## src/rtl/io_driver.sv

```systemverilog
// Memory-mapped bridge between the CPU port bus and the board switches, buttons, LEDs and SSD.
// Optional button debounce is enabled by defining IO_BTN_DEBOUNCE_EN.
module io_driver (
  input  logic        clk,
  input  logic        rst_n,
  input  logic [7:0]  sw,
  input  logic [3:0]  btn,
  output logic [3:0]  led,
  output logic [31:0] ssd_bits,
  output logic        ssd_char_mode,
  input  logic        port_read,
  input  logic        port_write,
  input  logic [15:0] port_addr,
  input  logic [15:0] port_write_data,
  output logic [15:0] port_read_data
);

  localparam logic [15:0] ADDR_SW     = 16'hFC00;
  localparam logic [15:0] ADDR_BTN    = 16'hFC01;
  localparam logic [15:0] ADDR_LED    = 16'hFC02;
  localparam logic [15:0] ADDR_SSD_LO = 16'hFC03;
  localparam logic [15:0] ADDR_SSD_HI = 16'hFC04;
  localparam logic [15:0] ADDR_CHAR   = 16'hFC05;

  logic [7:0]  sw_meta_r;
  logic [7:0]  sw_sync_r;
  logic [3:0]  btn_meta_r;
  logic [3:0]  btn_sync_r;
  logic [3:0]  btn_view_s;
  logic [15:0] rd_data_s;

  // Two-flop synchronisers for the asynchronous board inputs
  always_ff @(posedge clk or negedge rst_n) begin
    if (!rst_n) begin
      sw_meta_r  <= 8'h00;
      sw_sync_r  <= 8'h00;
      btn_meta_r <= 4'h0;
      btn_sync_r <= 4'h0;
    end else begin
      sw_meta_r  <= sw;
      sw_sync_r  <= sw_meta_r;
      btn_meta_r <= btn;
      btn_sync_r <= btn_meta_r;
    end
  end

`ifdef IO_BTN_DEBOUNCE_EN
  localparam logic [19:0] DEBOUNCE_CYC = 20'd100000;

  logic [19:0] db_cnt_r [4];
  logic [3:0]  btn_db_r;

  // Per-button debounce: a differing input must persist DEBOUNCE_CYC cycles to be accepted
  always_ff @(posedge clk or negedge rst_n) begin
    if (!rst_n) begin
      for (int i = 0; i < 4; i++) begin
        db_cnt_r[i] <= 20'd0;
      end
      btn_db_r <= 4'h0;
    end else begin
      for (int i = 0; i < 4; i++) begin
        if (btn_sync_r[i] == btn_db_r[i]) begin
          db_cnt_r[i] <= 20'd0;
        end else if (db_cnt_r[i] == (DEBOUNCE_CYC - 20'd1)) begin
          btn_db_r[i] <= btn_sync_r[i];
          db_cnt_r[i] <= 20'd0;
        end else begin
          db_cnt_r[i] <= db_cnt_r[i] + 20'd1;
        end
      end
    end
  end

  assign btn_view_s = btn_db_r;
`else
  assign btn_view_s = btn_sync_r;
`endif

  // Read-data select; unmapped addresses read as zero
  always_comb begin
    rd_data_s = 16'h0000;
    case (port_addr)
      ADDR_SW:     rd_data_s = {8'h00, sw_sync_r};
      ADDR_BTN:    rd_data_s = {12'h000, btn_view_s};
      ADDR_LED:    rd_data_s = {12'h000, led};
      ADDR_SSD_LO: rd_data_s = ssd_bits[15:0];
      ADDR_SSD_HI: rd_data_s = ssd_bits[31:16];
      ADDR_CHAR:   rd_data_s = {15'h0000, ssd_char_mode};
      default:     rd_data_s = 16'h0000;
    endcase
  end

  // Read capture samples pre-write register values, so same-cycle read+write returns old data
  always_ff @(posedge clk or negedge rst_n) begin
    if (!rst_n) begin
      port_read_data <= 16'h0000;
    end else if (port_read) begin
      port_read_data <= rd_data_s;
    end else begin
      port_read_data <= port_read_data;
    end
  end

  // Writable peripheral registers
  always_ff @(posedge clk or negedge rst_n) begin
    if (!rst_n) begin
      led           <= 4'h0;
      ssd_bits      <= 32'h0000_0000;
      ssd_char_mode <= 1'b0;
    end else if (port_write) begin
      case (port_addr)
        ADDR_LED:    led            <= port_write_data[3:0];
        ADDR_SSD_LO: ssd_bits[15:0] <= port_write_data;
        ADDR_SSD_HI: ssd_bits[31:16] <= port_write_data;
        ADDR_CHAR:   ssd_char_mode  <= port_write_data[0];
        default:     ;
      endcase
    end
  end

endmodule

```

## config.mk

```make
export PLATFORM = asap7
export DESIGN_NAME = io_driver
export DESIGN_NICKNAME = d
export VERILOG_FILES = /design/src/rtl/io_driver.sv
export SDC_FILE = /design/constraint.sdc
export NUM_CORES = 1
export LEC_CHECK = 0
export BUFFER_PORTS_ARGS = -buffer_cell BUFx2_ASAP7_75t_R
export CORE_MARGIN = 1
export CORE_UTILIZATION = 40
export CORNER = TC
export CTS_CLUSTER_SIZE = 8
export DETAILED_ROUTE_END_ITERATION = 10
export REMOVE_ABC_BUFFERS = 1
export SETUP_SLACK_MARGIN = 5.0
export SYNTH_ARGS = -nofsm -noshare
export SYNTH_HDL_FRONTEND = slang
export SYNTH_SLANG_ARGS = --single-unit
```

## constraint.sdc

```tcl
# times in ps, capacitances in fF
create_clock -name clk -period 300 [get_ports clk]
set_input_delay 45 -clock clk [delete_from_list [all_inputs] [get_ports clk]]
set_output_delay 45 -clock clk [all_outputs]
set_load 3 [all_outputs]
```

==> results of run 1 <==
[cells by family after synthesis]
family | synth area share [%]
flops | 58.4
other cells | 0.0875
compound gates | 16.9
simple gates | 15.2
buf+inv | 9.43
[cell usage after synthesis, drive strengths merged]
master     instances  area [um^2]
AO21              17         1.49
OA222              8         1.40
OAI21              1        0.117
OA21              20         2.04
NOR2              18         1.57
BUF               16         1.43
OR4               16         1.65
AND4               2        0.204
OR2                2        0.175
AND5               2        0.408
OR3                8        0.700
OR5                3        0.350
AOI21             12         1.40
NAND2             23         2.01
INV               75         3.28
AND2               6        0.525
TIEHI              1       0.0437
AOI22              4        0.583
DFFASRHQN         77         29.2
OA211             12         1.40
[routing by layer]
metal	global-route usage [%]	share of wire, %	vias up
M1	-	-	1425
M2	15.7	36	1994
M3	15.8	50	172
M4	2.01	5.7	76
M5	4.66	7.4	0
M6	0	0	0
M7	0	0	-
[metrics by stage]
step	utilization [%]	setup WS, ps	std cells	setup TNS, ps	area [um^2]
after CTS	54.8	62.0	629	0	67.5
after global routing	55.1	57.8	634	0	67.9
after floorplan	-	-30.0	383	-908	51.9
final	55.1	60.3	634	0	67.9
after detailed placement	51.4	-6.39	579	-52.4	63.3
after global placement	51.4	-1.93	579	-13.3	63.3
[power by group through the flow]
stage          combinational (mW)  sequential, mW  clock (mW)
2_1_floorplan              0.0267           0.266           0
3_3_place_gp               0.0552           0.266           0
4_1_cts                    0.0633           0.259       0.198
6_report                   0.0643           0.259       0.197
5_1_grt                    0.0682           0.259       0.208
3_5_place_dp               0.0557           0.266           0
[cell type report]
class | instances | share of cell area, %
Sequential cell | 77 | 43.0
Multi-Input combinational cell | 154 | 23.6
Timing Repair Buffer | 154 | 17.6
Tie cell | 77 | 4.96
Inverter | 75 | 4.83
Tap cell | 82 | 3.52
Clock buffer | 11 | 1.91
Clock inverter | 4 | 0.558
[worst paths after layout]
check	endpoint	slack [ps]	cells past startpoint	from
worst max-delay path	port_read_data[2]	60	7	port_addr[6]
worst min-delay path	ssd_bits[21]	3	2	rst_n
worst max register to register	port_read_data[0]	112	4	ssd_char_mode
worst min register to register	sw_sync_r[2]	44	1	sw_meta_r[2]
max in group asynchronous	ssd_bits[10]	197	3	rst_n
min in group clk	ssd_bits[0]	5	2	port_write_data[0]
[state kept, by name, indices dropped and copies added, names as in the netlist]
signal	flops
ssd_bits	32
sw_meta_r	8
sw_sync_r	8
btn_meta_r	4
port_read_data	16
ssd_char_mode	1
btn_sync_r	4
led	4
==> metrics.md, run 1 <==
| Metric | Value |
|---|---|
| Initial Util | 40.6% |
| CP startpoint kind | primary input |
| Worst min-delay path category | primary input to asynchronous set/reset pin |
| Cell area after synthesis | about 50 um^2 |
| CP Cell Sequence | BUFx2 -> OR2x2 -> OR5x1 -> BUFx6f -> OR3x1 -> OA222x2 -> AOI22x1 |
| Core area | ~120 um^2 |
| Least-Margin Pin Slew | 171 ps |
| Syn. warnings | 1 |
| WP data arrival | around 280 ps |
| CTS sink cnt | 77 |
| Most frequent cells in the layout | 140 x BUFx2, 77 x DFFASRHQNx1, 77 x TIEHIx1 |
| M3 WL | 541 um |
| I/O Pins | around 100 |
| Hpwl dp | 790 um |
| FMAX | 4170 MHz |
| Row Count | about 40 |
| Sequential share of power | 49.8% |
| Final Hold Vio Count | 0 |
| Final Slew Violations | 0 |
| DRC | 0 |
| Part of the Yosys area used for sequential elements | between 50% and 60% |
| Flops & latches, synth | 77 |
| Worst path slowest cell | OR5x1 |
| Hold buffers post-CTS | 35 |
| Setup crit end kind | register |
| Vias in the first global route | ~3600 |
| Crit path time final | between 200 and 250 ps |
| Register Area | approximately 29 um^2 |
| Area grow syn2layout | 35.9% |
| Share of cells above drive strength 1 | about two fifths |
| Worst hold margin | 3.39 ps |
| Lkg Pwr | between 50 and 60 nW |
| RSZ-0062 raised after global routing | false |
| Sw Pwr | around 0.15 mW |
| Logic pwr share | ~12% |
| Via count | approximately 3700 |
| CTS Buf Count | 9 |
| Peak supply drop | 3.17 mV |
| Pwr dens | 7660 nW/um^2 |
| GPL Wtd Cong | between 0.5 and 0.6 |
| Detail Route Antenna Nets | 0 |
| First-pass GRT wire length | between 1500 and 2000 um |
| Clk slew on worst S/H paths | between 20 and 30 ps |
| Iteration-0 DRC Markers | 67 |
| First-pass DRT Iterations | 3 |
| Filler instances | 679 |
| Setup Fix Bufs, Post-CTS | 0 |
| Max cap viols | 0 |
| Data required, critical path | about 340 ps |
| Port Buffers | 100 |
| H-tree levels | 3 |
| Worst Skew | 4.39 ps |
| Final Cycle Share | between 70% and 80% |
| Antenna Cells | 0 |
| Clk Latency, worst-skew pair | around 64 ps |
| PostCTS Resize Cnt | 0 |
| Routed len/inst | roughly 1.7 um |
| CTS tree | built |
| M4 Routed Length | roughly 61 um |
| Setup violations, final | 0 |
| Multi-input gate area | approximately 16 um^2 |
| Mean post-synth cell area | roughly 0.15 um^2 |
| Global route overflow | 0 |
| P_int | 0.368 mW |
| M2 WL | roughly 400 um |
| Gate Count Post-Synth | 323 |
| Slowest stage delay, CP | about 63 ps |
| Switching part of the total | 29.2% |
| Die height | ~13 um |
| Clk root buf | BUFx4 |
| CTS max path bufs | 2 |
| Critical Path Fanout Max | 8 |
| Synth cell types | 24 |
| Critical path type | primary input to register |
| Final WL | between 1000 and 1500 um |
| Outcome | finished, final reports clean |
| Pwr Total | between 0.5 and 0.6 mW |
| Buf+Inv Stages, Crit Path | 2 |
| Crit path max-delay family | simple AND/OR/NAND/NOR gates |
| Nets@finish | 596 |
| Largest net degree at the start of global routing | between 50 and 60 |
| Die area | approximately 170 um^2 |
| Clock share of power | 37.9% |
| GRT Total Usage | ~7.7% |
| Commonest non-fill, non-tap cell in the layout | BUFx2 |
| DIE WIDTH | around 13 um |
| Normalized max-slew margin | a little under half |
| Vias/cell | 5.78 |
No activity file was read; power rests on OpenSTA's default activity.
==> inputs of run 2 (changes only) <==
- ABC_AREA: not set -> 1
- PLACE_DENSITY: not set -> 0.66
- clock period: 300 -> 210 ps (I/O delays scaled with it)
==> run 2 against run 1 <==
  * Non-clock buffer count rose by 92
  * Critical path type is now register to primary output
  * Cell count rose by 24%
  * Clock-buffer cell count rose by 1
  * Register-to-register slack got worse by 96 ps
  * Largest power group unchanged
  * Sequential power rose by 31%
==> metrics.md, run 2 <==
| Metric | Value |
|---|---|
| Flops & latches, synth | 77 (unchanged) |
| Least-Margin Pin Slew | 167 ps (-4.49 ps) |
| Area grow syn2layout | 50.6% |
| WP data arrival | 177 ps (-105 ps) |
| GPL Wtd Cong | 0.564 (+6.0%) |
| Critical path type | register to primary output |
| Global route overflow | 0 (unchanged) |
| CP Cell Sequence | INVx1 -> BUFx3 |
| Die height | 13.7 um (+3.9%) |
| Worst path slowest cell | DFFASRHQNx1 |
| DRC | 0 (unchanged) |
| Port Buffers | 100 (unchanged) |
| Max reg flops | 32 (unchanged) |
| P_int | 0.525 mW (+43%) |
| Most frequent cells in the layout | 120 x BUFx3, 109 x BUFx2, 83 x INVx1 |
| Final Slew Violations | 0 (unchanged) |
| Buf+Inv Stages, Crit Path | 2 (unchanged) |
| Mean post-synth cell area | 0.145 um^2 (-6.0%) |
| Syn. warnings | 1 (unchanged) |
| First-pass DRT Iterations | 3 (unchanged) |
| Core area | 135 um^2 (+10%) |
| Clk root buf | BUFx4 |
| Initial Util | 40.4% (-0.19 points) |
| Logic pwr share | 15.9% (+3.5 points) |
| Normalized max-slew margin | 47.8% (+1.4 points) |
| Commonest non-fill, non-tap cell in the layout | BUFx3 |
| CTS max path bufs | 2 (unchanged) |
| Data required, critical path | 179 ps (-163 ps) |
| Setup violations, final | 0 (unchanged) |
| Final WL | 1240 um (+15%) |
| Detail Route Antenna Nets | 0 (unchanged) |
| Most frequent cell after synthesis | INVx1 |
| Peak supply drop | 4.00 mV (+26%) |
| CP startpoint kind | register |
| Crit path time final | 208 ps |
| DIE WIDTH | 13.7 um (+3.9%) |
| RSZ-0062 raised after global routing | true |
| Pwr dens | 9140 nW/um^2 (+19%) |
| Util after Layout | 60.8% (+5.7 points) |
| Dominant synthesized flop cell | DFFASRHQNx1 |
| Via count | 4249 (+16%) |
| I/O Pins | 101 (unchanged) |
| Max cap viols | 0 (unchanged) |
| Switching part of the total | 30.3% (+1.1 points) |
| Setup crit end kind | primary output |
| Most common library cells after synthesis | 96 x INVx1, 77 x DFFASRHQNx1, 53 x NOR2x1, 24 x AO21x1, 24 x NAND2x1 |
| Clock share of power | 39.2% (+1.3 points) |
| Share of cells above drive strength 1 | 46.0% (+6.3 points) |
| Yosys top cell area share | 53.4% (-5.0 points) |
| H-tree levels | 3 (unchanged) |
| Lkg Pwr | 74.6 nW (+40%) |
| CTS sink cnt | 77 (unchanged) |
| CTS tree | built |
| Worst min-delay path category | primary input to register |
| Clk slew on worst S/H paths | 27 ps (about the same) |
| Asr flop ratio synth | 100% (unchanged) |
| Vias/cell | 5.39 (-6.8%) |
| Nets@finish | 745 (+25%) |
| Row Count | 43 (+4.9%) |
| Largest net degree at the start of global routing | 73 (+28%) |
| Gate Count Post-Synth | 376 (+16%) |
| Pwr Total | 0.753 mW (+45%) |
| Part of the Yosys area used for sequential elements | 53.4% (-5.0 points) |
| FMAX | about 4800 MHz |
| Antenna Cells | 0 (unchanged) |
| Iteration-0 DRC Markers | 41 (-39%) |
| Final Hold Vio Count | 0 (unchanged) |
| Outcome | finished, final reports clean |
| Clk Latency, worst-skew pair | 65 ps (about the same) |
| Top post-synthesis cells by area | DFFASRHQNx1 53%, NOR2x1 8.5%, INVx1 7.7% |
| Top reg by flops | ssd_bits |
| CTS Buf Count | 9 (unchanged) |
| GRT Total Usage | 7.93% (+0.21 points) |
| Synth cell types | 29 (+21%) |
| Reg2reg setup slack | 15 ps (-96 ps) |
| Filler instances | 668 (-1.6%) |
| Sequential share of power | 44.9% (-4.9 points) |
| Cell area after synthesis | 54.7 um^2 (+9.5%) |
| Sw Pwr | 0.228 mW (+50%) |
| Die area | 187 um^2 (+8.0%) |
| Hpwl dp | 854 um (+8.1%) |
| Final Cycle Share | a little under 100% |
| Worst Skew | 4.87 ps (+0.477 ps) |
| Largest registers | ssd_bits (32), port_read_data (16) |
| Critical Path Fanout Max | 2 (-6) |
| Slowest stage delay, CP | 68 ps (+5 ps) |
| Vias in the first global route | 4058 (+13%) |
| Synth area leader | DFFASRHQNx1 |
| First-pass GRT wire length | 1900 um (+12%) |
| Crit path max-delay family | flip-flops |
| Routed len/inst | 1.57 um (-7.7%) |
[run 2: cell count changes in the layout (fill, tap and decap cells not counted), moves of 12 or more]
cell     before  now
INVx2         0   16
OA211x2      12    0
AO21x2        0   14
NAND3x1       0   14
OR4x1        15    1
NOR2x1       18   53
BUFx2       140  109
BUFx3         5  120
[run 2: tightest hold or removal path, delay by kind of cell]
family / cells / cell delay, ps
AO/OA/AOI/OAI: 1 / 20
buffers and inverters: 2 / 34
[run 2: routing by layer]
layer  GRT usage, %  wire [um]  up-vias
M1                -          -     1696
M2             17.7        460     2247
M3             15.5        605      255
M4             2.56        124       51
M5             3.30         45        0
M6                0          0        0
M7                0          0        -
[run 2: power groups by stage]
stage | sequential, mW | clock [mW] | combinational, mW
finish | 0.338 | 0.296 | 0.120
floorplan | 0.347 | 0 | 0.0489
detailed placement | 0.348 | 0 | 0.0937
CTS | 0.338 | 0.297 | 0.112
global route | 0.339 | 0.312 | 0.126
global placement | 0.348 | 0 | 0.0928
[run 2: repair_timing]
item                                   4_1_cts  5_1_grt
setup buffers                               35       30
gates resized for setup                     17       51
hold buffers                                55        0
endpoints found under the hold margin       37        0
setup endpoints to repair                   32       51
[run 2: kinds of logic (layout without fill, tap and decap cells)]
| kind of cell | after synthesis | after routing | synth area share, % |
|---|---|---|---|
| DFF | 77 | 77 | 53.4 |
| and+or+nand+nor | 114 | 114 | 22.4 |
| AOI/OAI and AO/OA | 73 | 73 | 14.1 |
| other | 1 | 77 | 0.0800 |
| buffers and inverters | 111 | 361 | 9.97 |
[run 2: path summary, 6_finish.rpt]
| kind | start | end | cells after the start |
|---|---|---|---|
| worst max register to register | ssd_bits[25] | ssd_bits[25] | 7 |
| max in group asynchronous | rst_n | port_read_data[7] | 4 |
| worst min-delay path | port_write_data[2] | led[2] | 3 |
| worst max-delay path | port_read_data[4] | port_read_data[4] | 2 |
| worst min register to register | btn_meta_r[2] | btn_sync_r[2] | 1 |
| min in group asynchronous | rst_n | port_read_data[1] | 4 |
[run 2: cell type report]
type                    instances  area (um^2)  share of cell area [%]
clock buffers                  12         1.47                    1.79
clock inverters                 4        0.350                   0.425
inverters                      99         4.56                    5.54
multi-input cells             187         20.0                    24.3
flip-flops and latches         77         29.2                    35.4
well taps                      86         2.51                    3.04
tie cells                      77         3.37                    4.09
repair buffers                246         20.9                    25.4
[run 2: stage by stage]
stage / hold slack, ps / setup WS, ps / cell area [um^2] / instances / setup TNS, ps
6_report: 3.16 / 1.80 / 82.4 / 788 / 0
2_1_floorplan: 10.3 / -77.9 / 56.9 / 440 / -2411
3_3_place_gp: 31.0 / -31.6 / 69.5 / 652 / -1033
5_1_grt: 0.477 / -5.75 / 82.4 / 788 / -20.0
4_1_cts: 2.46 / 1.11 / 78.6 / 758 / 0
3_5_place_dp: 31.0 / -36.1 / 69.5 / 652 / -1159
==> inputs of run 3 (changes only) <==
- CORE_UTILIZATION: 40 -> 49
- GPL_TIMING_DRIVEN: not set -> 0
- HOLD_SLACK_MARGIN: not set -> 6.0
- PLACE_DENSITY: 0.66 -> 0.77
==> run 3 against run 2 <==
  * Flip-flop and latch count is the same
  * Via count rose by 9.4%
  * Sequential share of layout area decreased by 1.3 points
  * First-iteration DRC count rose by 66%
  * The flow now finishes with violations (negative setup slack)
  * Worst hold slack improved by 6.5 ps
  * Routed wire length increased by 11%
  * Non-clock buffer count up 44
  * Cell count increased by 4.6%
  * Clock power is 23% lower
  * Total power down 6.5%
==> metrics.md, run 3 (synthesis gave the netlist of run 2 again) <==
| Metric | Value |
|---|---|
| CTS tree | built |
| Routed len/inst | 1.67 um (+6.5%) |
| Die height | 12.6 um (-8.2%) |
| Share of cells above drive strength 1 | 49.5% (+3.5 points) |
| Detail Route Antenna Nets | 0 (unchanged) |
| RSZ-0062 raised after global routing | true |
| Critical path type | register to primary output |
| I/O Pins | 101 (unchanged) |
| Register Area | 29.2 um^2 (unchanged) |
| FMAX | 4610 MHz (-4.0%) |
| WP data arrival | 185 ps (+9 ps) |
| Hpwl dp | 794 um (-6.9%) |
| Worst Skew | 7.48 ps (+2.61 ps) |
| CTS sink cnt | 77 (unchanged) |
| Filler instances | 460 (-31%) |
| Antenna Cells | 0 (unchanged) |
| Final Cycle Share | 103% (+4.1 points) |
| Clk slew on worst S/H paths | 43 ps (+17 ps) |
| Most frequent cells in the layout | 148 x BUFx2, 135 x BUFx3, 85 x INVx1 |
| H-tree levels | 3 (unchanged) |
| Setup ws final | -6.90 ps (-8.70 ps) |
| Max reg flops | 32 (unchanged) |
| Critical Path Fanout Max | 2 (unchanged) |
| GRT Total Usage | 10.4% (+2.5 points) |
| Core area | 108 um^2 (-20%) |
| Worst min-delay path category | primary input to register |
| Port Buffers | 100 (unchanged) |
| First-pass GRT wire length | 2130 um (+12%) |
| Normalized max-slew margin | 54.7% (+6.9 points) |
| Vias in the first global route | 4540 (+12%) |
| DRC | 0 (unchanged) |
| Initial Util | 50.6% (+10 points) |
| Least-Margin Pin Slew | 145 ps (-22.1 ps) |
| Worst hold margin | 9.63 ps (+6.46 ps) |
| Final Hold Vio Count | 0 (unchanged) |
| Largest net degree at the start of global routing | 30 (-59%) |
| Setup violations, final | 19 (+19) |
| DIE WIDTH | 12.6 um (-8.2%) |
| CP startpoint kind | register |
| CP Cell Sequence | INVx1 -> BUFx3 |
| Final Slew Violations | 0 (unchanged) |
| CTS Buf Count | 9 (unchanged) |
| Multi-input gate area | 20.4 um^2 (+2.1%) |
| Pwr Total | 0.704 mW (-6.5%) |
| Buf+Inv Stages, Crit Path | 2 (unchanged) |
| Lkg Pwr | 78.3 nW (+5.0%) |
| Setup TNS Final | -53.7 ps (-53.7 ps) |
| Iteration-0 DRC Markers | 68 (+66%) |
| GPL Wtd Cong | 0.545 (-3.4%) |
| Crit path time final | 217 ps (+8.70 ps) |
| Global route overflow | 0 (unchanged) |
| Pwr dens | 8230 nW/um^2 (-10%) |
| Peak supply drop | 4.55 mV (+14%) |
| Clk root buf | BUFx2 |
| Max cap viols | 0 (unchanged) |
| First-pass DRT Iterations | 4 (+1) |
| Clk Latency, worst-skew pair | 70 ps (+5 ps) |
| Final WL | 1380 um (+11%) |
| Via count | 4647 (+9.4%) |
| Nets@finish | 791 (+6.2%) |
| Slowest stage delay, CP | 71 ps (+3 ps) |
| Row Count | 38 (-12%) |
| Commonest non-fill, non-tap cell in the layout | BUFx2 |
| Area grow syn2layout | 56.6% |
| Largest registers | ssd_bits (32), port_read_data (16) |
| Failing checks | negative setup slack |
| Worst path slowest cell | DFFASRHQNx1 |
| Outcome | finished, violations left |
| CTS max path bufs | 2 (unchanged) |
| Top reg by flops | ssd_bits |
| Vias/cell | 5.64 (+4.6%) |
| Data required, critical path | 179 ps (about the same) |
| Die area | 158 um^2 (-16%) |
| Setup crit end kind | primary output |
| Crit path max-delay family | flip-flops |
-- run 3: repair_timing --
item / CTS / global route
resized for setup: 68 / 12
hold buffers: 84 / 8
gates cloned: 2 / 0
setup endpoints to repair: 100 / 59
pin swaps: 6 / 5
endpoints found under the hold margin: 70 / 8
setup buffers: 73 / 26
-- run 3: final cells by class --
class / instances / area share [%]
repair buffers: 290 / 28.8
well taps: 76 / 2.59
tie cells: 77 / 3.93
inverters: 99 / 5.30
clock buffers: 9 / 0.766
multi-input cells: 189 / 23.9
flip-flops and latches: 77 / 34.1
clock inverters: 7 / 0.715
-- run 3: path summary, 6_finish.rpt --
check | cells after the start | start | slack, ps | endpoint
setup / recovery | 2 | ssd_bits[15] | -7 | ssd_bits[15]
hold / removal | 5 | port_write_data[10] | 10 | ssd_bits[10]
setup reg to reg | 7 | ssd_bits[19] | 11 | port_read_data[3]
hold reg to reg | 1 | sw_meta_r[0] | 41 | sw_sync_r[0]
max in group asynchronous | 5 | rst_n | 126 | ssd_bits[3]
min in group asynchronous | 5 | rst_n | 22 | ssd_bits[27]
-- run 3: worst register-to-register path, delay by kind of cell, from the launching register on --
family | cells | stage delay [ps]
AOI/OAI and AO/OA | 1 | 12
DFF | 1 | 72
and+or+nand+nor | 3 | 40
buffers and inverters | 3 | 57
-- run 3: power breakdown --
group,internal (mW),switching [mW]
Combinational,0.0686,0.0709
Clock,0.0602,0.169
Sequential,0.330,0.00562
-- run 3: stage by stage --
stage	cells	setup slack [ps]	util, %	instance area, um^2
6_report	824	-6.90	79.3	85.6
3_3_place_gp	616	-138	61.5	66.4
4_1_cts	793	-4.27	76.4	82.6
5_1_grt	824	-14.9	79.3	85.6
2_1_floorplan	440	-77.9	-	56.9
3_5_place_dp	618	-145	62.1	67.1
-- run 3: layer usage --
layer	wire length, um	GRT usage [%]	vias up
M6	0	0	0
M4	125	2.59	71
M2	446	20.8	2508
M1	-	-	1790
M7	0	0	-
M3	740	23.2	278
M5	64	4.15	0
